==> config.mk <==
export PLATFORM = asap7
export DESIGN_NAME = mod997_serial_mult_flat
export DESIGN_NICKNAME = d
export VERILOG_FILES = /design/src/rtl/mod997_pkg.sv /design/src/rtl/mod997_serial_mult_if.sv /design/src/rtl/mod997_reduce.sv /design/src/rtl/mod997_serial_mult.sv /design/src/flat_wrapper.sv
export SDC_FILE = /design/constraint.sdc
export NUM_CORES = 1
export LEC_CHECK = 0
export BUFFER_PORTS_ARGS = -buffer_cell BUFx4_ASAP7_75t_R
export CAP_MARGIN = 20
export CORE_UTILIZATION = 63
export CORNER = TC
export CTS_BUF_LIST = BUFx8_ASAP7_75t_R
export CTS_CLUSTER_SIZE = 25
export DETAILED_ROUTE_END_ITERATION = 12
export GPL_TIMING_DRIVEN = 0
export HOLD_SLACK_MARGIN = 12.0
export PLACE_DENSITY = 0.86
export SYNTH_ARGS = -nofsm -noshare
export SYNTH_HDL_FRONTEND = slang
export SYNTH_HIERARCHICAL = 1
export SYNTH_MINIMUM_KEEP_SIZE = 0
export SYNTH_SLANG_ARGS = --single-unit
==> constraint.sdc <==
# times in ps, capacitances in fF
create_clock -name clk -period 1405 [get_ports clk]
set_clock_uncertainty 20 [all_clocks]
set_input_delay 0 -clock clk [delete_from_list [all_inputs] [get_ports clk]]
set_output_delay 0 -clock clk [all_outputs]
set_load 0.5 [all_outputs]
==> src/rtl/mod997_pkg.sv <==
// Shared constants and types for the mod-997 serial multiplier datapath.
package mod997_pkg;

   localparam int unsigned MOD   = 997;
   localparam int unsigned RES_W = 10;
   localparam int unsigned DIG_W = 3;
   localparam int unsigned N_DIG = 4;
   localparam int unsigned SUM_W = 14;
   localparam int unsigned OPB_W = DIG_W * N_DIG;
   localparam int unsigned K_W   = 2;

   localparam logic [RES_W-1:0] MOD_R = 10'd997;
   localparam logic [SUM_W-1:0] MOD_S = 14'd997;

   typedef enum logic [1:0] {
      IDLE = 2'd0,
      RUN  = 2'd1,
      DONE = 2'd2
   } state_t;

   function automatic logic [DIG_W-1:0] digit_at(input logic [OPB_W-1:0] b,
                                                 input logic [K_W-1:0]   k);
      return b[k*DIG_W +: DIG_W];
   endfunction

   function automatic logic is_illegal(input logic [RES_W-1:0] v);
      return v >= MOD_R;
   endfunction

endpackage

==> src/rtl/mod997_serial_mult_if.sv <==
// Operand/result handshake bundle for the mod-997 serial multiplier.
interface mod997_serial_mult_if;
   import mod997_pkg::*;

   logic             in_valid;
   logic             in_ready;
   logic [RES_W-1:0] a;
   logic [RES_W-1:0] b;
   logic             out_valid;
   logic             out_ready;
   logic [RES_W-1:0] z;
   logic             err;

   modport master (
      output in_valid, a, b, out_ready,
      input  in_ready, out_valid, z, err
   );

   modport slave (
      input  in_valid, a, b, out_ready,
      output in_ready, out_valid, z, err
   );

endinterface

==> src/rtl/mod997_reduce.sv <==
// Combinational s mod 997 for s < 14957 (one Horner step's worst-case sum).
module mod997_reduce
   import mod997_pkg::*;
(
   input  logic [SUM_W-1:0] s_i,
   output logic [RES_W-1:0] r_o
);

   logic [SUM_W-RES_W-1:0] q;
   logic [SUM_W-1:0]       qm;
   logic [SUM_W-1:0]       r1;
   logic [SUM_W-1:0]       r2;

   // s/1024 trails s/997 by under 0.4 over this range, so the quotient is short by at most one.
   assign q  = s_i[SUM_W-1:RES_W];
   assign qm = SUM_W'(q) * MOD_S;
   assign r1 = s_i - qm;
   assign r2 = (r1 >= MOD_S) ? (r1 - MOD_S) : r1;
   assign r_o = RES_W'(r2);

endmodule

==> src/rtl/mod997_serial_mult.sv <==
// a*b mod 997 via Horner over 3-bit digits of b, MSB first, one digit per cycle.
module mod997_serial_mult
   import mod997_pkg::*;
(
   input  logic                clk,
   input  logic                rst_n,
   mod997_serial_mult_if.slave bus
);

   state_t           state_q, state_d;
   logic [RES_W-1:0] a_q, a_d;
   logic [OPB_W-1:0] b_q, b_d;
   logic [RES_W-1:0] acc_q, acc_d;
   logic [K_W-1:0]   k_q, k_d;
   logic             err_q, err_d;
   logic [RES_W-1:0] z_q, z_d;

   logic [DIG_W-1:0] dig;
   logic [SUM_W-1:0] sum;
   logic [RES_W-1:0] red;

   assign dig = digit_at(b_q, k_q);
   assign sum = SUM_W'({acc_q, 3'b000}) + SUM_W'(dig) * SUM_W'(a_q);

   mod997_reduce u_reduce (
      .s_i (sum),
      .r_o (red)
   );

   always_ff @(posedge clk or negedge rst_n) begin
      if (!rst_n) begin
         state_q <= IDLE;
         a_q     <= '0;
         b_q     <= '0;
         acc_q   <= '0;
         k_q     <= '0;
         err_q   <= 1'b0;
         z_q     <= '0;
      end else begin
         state_q <= state_d;
         a_q     <= a_d;
         b_q     <= b_d;
         acc_q   <= acc_d;
         k_q     <= k_d;
         err_q   <= err_d;
         z_q     <= z_d;
      end
   end

   always_comb begin
      state_d = state_q;
      a_d     = a_q;
      b_d     = b_q;
      acc_d   = acc_q;
      k_d     = k_q;
      err_d   = err_q;
      z_d     = z_q;
      case (state_q)
         IDLE: begin
            if (bus.in_valid) begin
               state_d = RUN;
               a_d     = bus.a;
               b_d     = OPB_W'(bus.b);
               acc_d   = '0;
               k_d     = K_W'(N_DIG - 1);
               err_d   = is_illegal(bus.a) | is_illegal(bus.b);
               z_d     = '0;
            end
         end
         RUN: begin
            acc_d = red;
            k_d   = k_q - K_W'(1);
            // Illegal operands still run the full sequence; only the result is masked.
            if (k_q == '0) begin
               state_d = DONE;
               z_d     = err_q ? '0 : red;
            end
         end
         DONE: begin
            if (bus.out_ready) state_d = IDLE;
         end
         default: state_d = IDLE;
      endcase
   end

   assign bus.in_ready  = (state_q == IDLE);
   assign bus.out_valid = (state_q == DONE);
   assign bus.z         = z_q;
   assign bus.err       = err_q & (state_q == DONE);

   a_hold_stable: assert property (@(posedge clk) disable iff (!rst_n)
      bus.out_valid && !bus.out_ready |=> bus.out_valid && $stable(bus.z) && $stable(bus.err));

   a_acc_in_range: assert property (@(posedge clk) disable iff (!rst_n)
      acc_q < MOD_R);

endmodule

==> src/flat_wrapper.sv <==
// flat-port wrapper written by rule: the top's interface ports become plain ports
module mod997_serial_mult_flat import mod997_pkg::*;
  (clk, rst_n, bus_in_valid, bus_a, bus_b, bus_out_ready, bus_in_ready, bus_out_valid, bus_z, bus_err);
  mod997_serial_mult_if bus_i ();
  input  logic clk;
  input  logic rst_n;
  input wire logic [$bits(bus_i.in_valid)-1:0] bus_in_valid;
  input wire logic [$bits(bus_i.a)-1:0] bus_a;
  input wire logic [$bits(bus_i.b)-1:0] bus_b;
  input wire logic [$bits(bus_i.out_ready)-1:0] bus_out_ready;
  output wire logic [$bits(bus_i.in_ready)-1:0] bus_in_ready;
  output wire logic [$bits(bus_i.out_valid)-1:0] bus_out_valid;
  output wire logic [$bits(bus_i.z)-1:0] bus_z;
  output wire logic [$bits(bus_i.err)-1:0] bus_err;
  assign bus_i.in_valid = bus_in_valid;
  assign bus_i.a = bus_a;
  assign bus_i.b = bus_b;
  assign bus_i.out_ready = bus_out_ready;
  assign bus_in_ready = bus_i.in_ready;
  assign bus_out_valid = bus_i.out_valid;
  assign bus_z = bus_i.z;
  assign bus_err = bus_i.err;
  mod997_serial_mult u_core (.clk(clk), .rst_n(rst_n), .bus(bus_i));
endmodule
==> flow_metrics.py, run 1 <==
metrics = {
    "outcome": {
        "outcome": "complete, no violations",
    },
    "worst_setup_path": {
        "r2r_cells": 30,
        "crit_type": "reg -> reg",
        "path_max_fanout": 10,
        "required_ps": 1418,
        "end_kind": "flop",
        "cpPeakStageDelay_ps": 116,
        "start_kind": "flop",
        "arrival_ps": 1299,
        "path_common_cell": "FAx1",
        "slowest_stage": "FAx1",
    },
    "route": {
        "drtIter0Drc": 153,
        "wl_mm": 1.717,
        "drc": 0,
        "route.m4.wl_um": 224,
        "routed.top_layer": "M5",
        "first_pass_iters": 4,
        "wl_per_cell_um": 2.107,
        "routed-wl-m3_um": 941,
        "ant_nets": 0,
        "via_per_inst": 7.313,
        "wl_m2_um": 498,
        "vias": 5960,
    },
    "sta": {
        "period_share_pct": 91.54,
        "period_minus_slack_ps": 1286,
        "rsz0062_at_grt": "no",
        "finalMaxSlewViolations": 0,
        "finalSetupViolCount": 0,
        "worst_slew_pin_slew_ps": 208.4,
        "tns_ps": 0,
        "hold_viol": 0,
        "max_freq_mhz": 777.5,
        "hold_ws_ps": 12.76,
        "maxSlewHeadroom_pct": 34.88,
    },
    "synthesis": {
        "synth_area_um2": 71.15,
        "yosys_warnings": 34,
        "synth_area_leaders": "DFFASRHQNx1 24%, NOR2x1 6.9%, AO21x1 6.5%, XNOR2x2 6.3%, FAx1 6.0%",
        "syn_inst": 561,
        "synth_top_area_share_pct": 23.98,
        "synth_most_common_cell": "INVx1",
        "synth-seq-cells": 45,
        "synth_cell_types": 45,
        "postSynthAreaPerCell_um2": 0.1268,
        "async_flop_share_pct": 100.0,
        "synth_area_leader_cell": "DFFASRHQNx1",
        "yosys-top-cells-count": "62 x INVx1, 56 x NOR2x1, 53 x AO21x1",
        "synth_ff_type": "DFFASRHQNx1",
        "ys_seq_area_share_pct": 23.98,
    },
    "clocking": {
        "worstSkewPairLatency_ps": 50,
        "post-cts-setup-buffers": 0,
        "clk_root_buffer_cell": "BUFx8",
        "clock_path_buffers": 2,
        "cts.sinks": 45,
        "hold_buffers": 88,
        "cts_tree": "built",
        "h-tree-depth": 2,
        "post_cts_resized": 0,
        "cts_buffers": 5,
        "clkTransAtPathRegs_ps": 19,
    },
    "place": {
        "dpl.hpwl_mm": 1.105,
        "port_buffers": 36,
        "place_congestion": 0.5897,
    },
    "die": {
        "die_x_um": 12.63,
        "rows": 39,
        "pin_count": 37,
        "dieArea_um2": 159.4,
        "die_y_um": 12.63,
        "start_util_pct": 63.84,
        "core_area_um2": 111.5,
    },
    "final_layout": {
        "antenna_cells": 0,
        "nets": 781,
        "syn2layout_area_growth_pct": 21.78,
        "post-route-util_pct": 77.75,
        "drive_gt1_share_pct": 42.06,
    },
    "global_route": {
        "grt_pass1_vias": 5594,
        "track_usage_pct": 13.04,
        "grt_max_degree": 46,
        "grt-ovfl-total": 0,
        "grt_first_pass_wirelength_mm": 2.732,
    },
    "hold_path": {
        "whs_path_depth": 5,
        "hp-class": "in -> reg",
    },
    "job": {
        "cap_violations": 0,
    },
}
sequential cells by signal (all words and copies together), names as in the netlist:
signal          count
u_core/a_q         10
u_core/acc_q       10
u_core/b_q         10
u_core/bus.z       10
u_core/k_q          2
u_core/state_q      2
u_core/err_q        1
layout make-up:
type,count,area [µm²]
tap,78,2.274
sequential,45,17.06
fill,463,24.80
tie,45,1.968
timing repair buffer,124,10.09
multi-input combinational,424,48.83
clock inverter,2,0.1604
inverter,65,2.931
buffer,26,2.289
clock buffer,6,1.050
worst max-delay path, delay by kind of cell (launching register included):
family | cells | cell delay [ps]
AO/OA/AOI/OAI | 8 | 247
flip-flops | 1 | 68
XOR/XNOR | 2 | 62
AND/OR/NAND/NOR | 10 | 319
adder cells (fa/ha/maj) | 6 | 436
buffers and inverters | 4 | 105
cell usage in the layout, fill, tap and decap left out, types with 23 or more instances in the layout:
cell and n:
XOR2x2 23, AO21x1 53, BUFx2 109, INVx1 62, AND2x2 28, DFFASRHQNx1 45
AND3x1 30, NAND2x1 23, BUFx4 36, XNOR2x2 28, TIEHIx1 45, OA21x2 23
NOR2x1 56
stage by stage:
stage | cell area [µm²] | setup WS (ps) | cells
6_report | 86.65 | 118.8 | 815
5_1_grt | 86.65 | 80.86 | 815
3_3_place_gp | 79.02 | 166.5 | 719
2_1_floorplan | 73.08 | 247.5 | 605
4_1_cts | 86.65 | 149.7 | 815
3_5_place_dp | 79.02 | 153.9 | 719
layer usage:
layer | up-vias | global-route usage, %
M2 | 3209 | 27.56
M1 | 2160 | -
M4 | 61 | 2.713
M3 | 530 | 29.72
M7 | - | 0
M5 | 0 | 2.905
M6 | 0 | 0
cell families (layout without fill, tap and decap cells):
logic type	count (synthesis)	in the layout	synth area share, %
flip-flops	45	45	23.98
AND/OR/NAND/NOR	192	192	24.82
buffers and inverters	91	223	7.336
XOR/XNOR	56	56	12.73
AO/OA/AOI/OAI	140	140	22.30
adder cells (fa/ha/maj)	36	36	8.791
other	1	45	0.06148
final timing paths:
kind	start	to	slack, ps
max	u_core/k_q[0]	u_core/bus.z[1]	119
min	bus_a[1]	u_core/a_q[1]	13
max reg2reg	u_core/k_q[0]	u_core/bus.z[1]	119
min reg2reg	u_core/bus.z[7]	u_core/bus.z[7]	50
max in group asynchronous	rst_n	u_core/b_q[6]	1300
min in group asynchronous	rst_n	u_core/state_q[0]	20
Power of run 1 is left out: the tool's default activity adds up to more than one toggle a clock period on the data nets, which glitch-free logic cannot reach.
==> run 2, diff against run 1 <==
Settings changed: CELL_PAD_IN_SITES_DETAIL_PLACEMENT set to 0, CELL_PAD_IN_SITES_GLOBAL_PLACEMENT set to 1, CORE_UTILIZATION 63 to 50.
==> run 2 against run 1 <==
Against the previous run: worst setup slack improved by 19 ps; highest routed layer unchanged; flip-flop and latch count did not move; fmax rose by 1.5%; via count decreased by 5.6%; sequential share of layout area barely moved; largest cell class unchanged; critical path depth unchanged; hold slack gained 1.5 ps; register-to-register slack improved by 19 ps; clock-buffer cell count did not move.
==> flow_metrics.py, run 2 (synthesized netlist as in run 1, its figures left out) <==
metrics = {
    "clocking": {
        "clkTransAtPathRegs_ps": 18,
        "h-tree-depth": 2,
        "worstSkewPairLatency_ps": 49,
        "post_cts_resized": 0,
        "cts_buffers": 5,
        "post-cts-setup-buffers": 0,
        "cts.sinks": 45,
        "clk_root_buffer_cell": "BUFx8",
        "cts_tree": "built",
        "clock_path_buffers": 2,
    },
    "place": {
        "dpl.hpwl_mm": 1.145,
        "port_buffers": 36,
        "place_congestion": 0.5680,
    },
    "die": {
        "die_y_um": 13.93,
        "core_area_um2": 137.9,
        "pin_count": 37,
        "die_x_um": 13.93,
        "dieArea_um2": 194.0,
        "rows": 43,
        "start_util_pct": 51.59,
    },
    "worst_setup_path": {
        "arrival_ps": 1281,
        "path_common_cell": "FAx1",
        "cpPeakStageDelay_ps": 115,
        "slowest_stage": "FAx1",
        "path_max_fanout": 10,
        "crit_type": "reg -> reg",
        "required_ps": 1419,
        "end_kind": "flop",
        "start_kind": "flop",
    },
    "route": {
        "wl_m2_um": 560,
        "wl_mm": 1.475,
        "first_pass_iters": 4,
        "ant_nets": 0,
        "route.m4.wl_um": 129,
        "drc": 0,
        "routed-wl-m3_um": 749,
        "via_per_inst": 6.868,
        "drtIter0Drc": 139,
        "routed.top_layer": "M5",
        "wl_per_cell_um": 1.801,
        "vias": 5625,
    },
    "sta": {
        "hold_viol": 0,
        "finalMaxSlewViolations": 0,
        "rsz0062_at_grt": "no",
        "period_share_pct": 90.19,
        "worst_slew_pin_slew_ps": 200.3,
        "max_freq_mhz": 789.2,
        "period_minus_slack_ps": 1267,
        "tns_ps": 0,
        "maxSlewHeadroom_pct": 37.40,
        "finalSetupViolCount": 0,
    },
    "global_route": {
        "grt_pass1_vias": 5182,
        "grt_max_degree": 46,
        "grt_first_pass_wirelength_mm": 2.418,
        "track_usage_pct": 9.391,
        "grt-ovfl-total": 0,
    },
    "outcome": {
        "outcome": "complete, no violations",
    },
    "final_layout": {
        "layout_commonest_cell": "BUFx2",
        "nets": 777,
        "syn2layout_area_growth_pct": 21.70,
        "layout_common_cells": "105 x BUFx2, 62 x INVx1, 56 x NOR2x1",
        "antenna_cells": 0,
        "drive_gt1_share_pct": 41.75,
    },
    "job": {
        "cap_violations": 0,
    },
    "hold_path": {
        "hp-class": "in -> reg",
    },
}
==> run 2: cell types whose count changed in the layout (fill, tap and decap cells not counted), sizes merged <==
cell / before / now
BUF: 156 / 152
==> run 2: metrics by stage <==
| step | instance area (µm²) | hold slack, ps | worst slack (ps) | util (%) | instances |
|---|---|---|---|---|---|
| after floorplan | 73.08 | -41.16 | 247.5 | - | 605 |
| after global placement | 79.26 | 3.241 | 157.6 | 57.46 | 727 |
| after detailed placement | 79.26 | 4.278 | 138.1 | 57.46 | 727 |
| after CTS | 86.59 | 12.03 | 136.4 | 62.78 | 819 |
| after global routing | 86.59 | 14.45 | 77.07 | 62.78 | 819 |
| final | 86.59 | 14.27 | 137.9 | 62.78 | 819 |
==> run 2: critical path, delay by kind of cell, from the launching register on <==
kind | cells | cell delay (ps)
xor+xnor | 2 | 62
fa+ha+maj | 6 | 434
compound gates | 8 | 242
buf+inv | 4 | 103
flops | 1 | 66
simple gates | 10 | 313
==> run 2: area by class of cell <==
type | count | area [µm²]
Timing Repair Buffer | 120 | 9.798
Multi-Input combinational cell | 424 | 48.83
Clock inverter | 2 | 0.1604
Fill cell | 702 | 51.34
Clock buffer | 6 | 1.050
Inverter | 65 | 2.931
Sequential cell | 45 | 17.06
Buffer | 26 | 2.289
Tap cell | 86 | 2.508
Tie cell | 45 | 1.968
==> run 2: worst paths after layout <==
kind	from	to	slack, ps	cells after the start
hold reg to reg	u_core/bus.z[7]	u_core/bus.z[7]	49	2
max in group asynchronous	rst_n	u_core/b_q[6]	1301	4
min in group asynchronous	rst_n	u_core/bus.z[5]	17	4
setup / recovery	u_core/k_q[0]	u_core/bus.z[1]	138	30
setup reg to reg	u_core/k_q[0]	u_core/bus.z[1]	138	30
hold / removal	bus_a[1]	u_core/a_q[1]	14	5
==> run 2: metal layers <==
metal,up-vias,track usage (%)
M1,2154,-
M2,3139,22.26
M3,301,19.70
M4,31,1.826
M5,0,1.734
M6,0,0
M7,-,0
==> run 2: repair_timing <==
| item | in CTS | in global routing |
|---|---|---|
| endpoints found under the setup margin | 0 | 0 |
| hold endpoints to repair | 79 | 0 |
| hold buffers | 84 | 0 |
Power of run 2 is left out for the same reason.
==> run 3, diff against run 2 <==
Settings changed: RECOVER_POWER set to 100.
==> run 3 against run 2 <==
Against the previous run: critical path depth unchanged; first-iteration DRC count unchanged; fmax down 2.1%; via count is the same; die area unchanged; cell area hardly changed; final cell count stayed put; worst setup slack lost 27 ps.
==> flow_metrics.py, run 3 (synthesized netlist as in run 1, its figures left out) <==
metrics = {
    "global_route": {
        "grt_first_pass_wirelength_mm": 2.418,
        "grt_max_degree": 46,
        "grt-ovfl-total": 0,
        "grt_pass1_vias": 5182,
        "track_usage_pct": 9.391,
    },
    "route": {
        "ant_nets": 0,
        "routed-wl-m3_um": 749,
        "via_per_inst": 6.868,
        "wl_m2_um": 560,
        "wl_per_cell_um": 1.801,
        "drc": 0,
        "drtIter0Drc": 139,
        "vias": 5625,
        "wl_mm": 1.475,
        "route.m4.wl_um": 129,
        "first_pass_iters": 4,
    },
    "sta": {
        "finalMaxSlewViolations": 0,
        "tns_ps": 0,
        "period_share_pct": 92.08,
        "hold_viol": 0,
        "worst_slew_pin_slew_ps": 200.3,
        "rsz0062_at_grt": "no",
        "period_minus_slack_ps": 1294,
        "maxSlewHeadroom_pct": 37.40,
        "finalSetupViolCount": 0,
        "max_freq_mhz": 773.0,
    },
    "final_layout": {
        "antenna_cells": 0,
        "drive_gt1_share_pct": 41.61,
        "regArea_um2": 17.06,
        "multiInputGateArea_um2": 48.83,
        "layout_commonest_cell": "BUFx2",
        "layout_common_cells": "106 x BUFx2, 63 x INVx1, 56 x NOR2x1",
        "nets": 777,
        "n_fill_cell": 704,
        "syn2layout_area_growth_pct": 21.66,
    },
    "place": {
        "dpl.hpwl_mm": 1.145,
        "place_congestion": 0.5680,
        "port_buffers": 36,
    },
    "die": {
        "pin_count": 37,
        "rows": 43,
        "start_util_pct": 51.59,
        "core_area_um2": 137.9,
        "die_y_um": 13.93,
        "dieArea_um2": 194.0,
        "die_x_um": 13.93,
    },
    "worst_setup_path": {
        "r2r_end": "u_core/bus.z[1]",
        "required_ps": 1419,
        "slowest_stage": "FAx1",
        "start_kind": "flop",
        "path_common_cell": "FAx1",
        "r2r_cells": 30,
        "path_max_fanout": 10,
        "crit_type": "reg -> reg",
        "end_kind": "flop",
        "cpPeakStageDelay_ps": 115,
        "r2r_start": "u_core/k_q[0]",
        "arrival_ps": 1308,
        "cp-startpoint": "u_core/k_q[0]",
        "endpoint": "u_core/bus.z[1]",
        "rrSetupSlack_ps": 111,
    },
    "clocking": {
        "clkTransAtPathRegs_ps": 18,
        "cts_tree": "built",
        "clk_root_buffer_cell": "BUFx8",
        "worstSkewPairLatency_ps": 49,
        "h-tree-depth": 2,
        "cts.sinks": 45,
        "cts_buffers": 5,
        "clock_path_buffers": 2,
    },
    "job": {
        "cap_violations": 0,
    },
    "hold_path": {
        "hp-class": "in -> reg",
    },
    "outcome": {
        "outcome": "complete, no violations",
    },
}
[run 3: cell types whose count changed in the layout (fill, tap and decap cells not counted)]
cell and delta:
INVx1 +1, BUFx3 -1, INVx2 -1, BUFx2 +1
[run 3: layout make-up]
type / count / share of cell area [%]
clock inverter: 2 / 0.1853
timing repair buffer: 120 / 11.32
clock buffer: 6 / 1.213
buffer: 26 / 2.628
sequential: 45 / 19.71
multi-input combinational: 424 / 56.41
tie: 45 / 2.274
tap: 86 / 2.897
inverter: 65 / 3.369
[run 3: per-layer routing]
layer	vias up	GRT usage, %	part of all wire [%]
M7	-	0	0
M6	0	0	0
M5	0	1.734	2.4
M4	31	1.826	8.7
M3	301	19.70	51
M2	3139	22.26	38
M1	2154	-	-
[run 3: what timing repair did]
action	CTS	global route
hold buffers	84	0
setup buffers	0	0
hold endpoints to repair	79	0
gates resized for setup	0	0
[run 3: worst min path at each step]
stage,from,to,cells after the start
6_report,bus_a[1],u_core/a_q[1],5
5_1_grt,bus_b[0],u_core/b_q[0],5
4_1_cts,bus_b[0],u_core/b_q[0],5
3_5_place_dp,rst_n,u_core/bus.z[5],1
3_3_place_gp,rst_n,u_core/bus.z[5],1
2_1_floorplan,rst_n,u_core/a_q[0],0
[run 3: critical path, delay by kind of cell, from the launching register on]
family,cells,cell delay (ps)
adders and majority gates,6,436
AOI/OAI and AO/OA,8,242
xor gates and xnor gates,2,61
DFF,1,66
and+or+nand+nor,10,319
buffers and inverters,4,122
[run 3: metrics by stage]
stage	cell area, µm²	util [%]	std cells	setup slack (ps)	hold WS (ps)
final	86.56	62.76	819	111.3	14.27
after global routing	86.56	62.76	819	48.15	14.45
after CTS	86.59	62.78	819	136.4	12.03
after detailed placement	79.26	57.46	727	138.1	4.278
after global placement	79.26	57.46	727	157.6	3.241
after floorplan	73.08	-	605	247.5	-41.16
Power of run 3 is left out for the same reason.
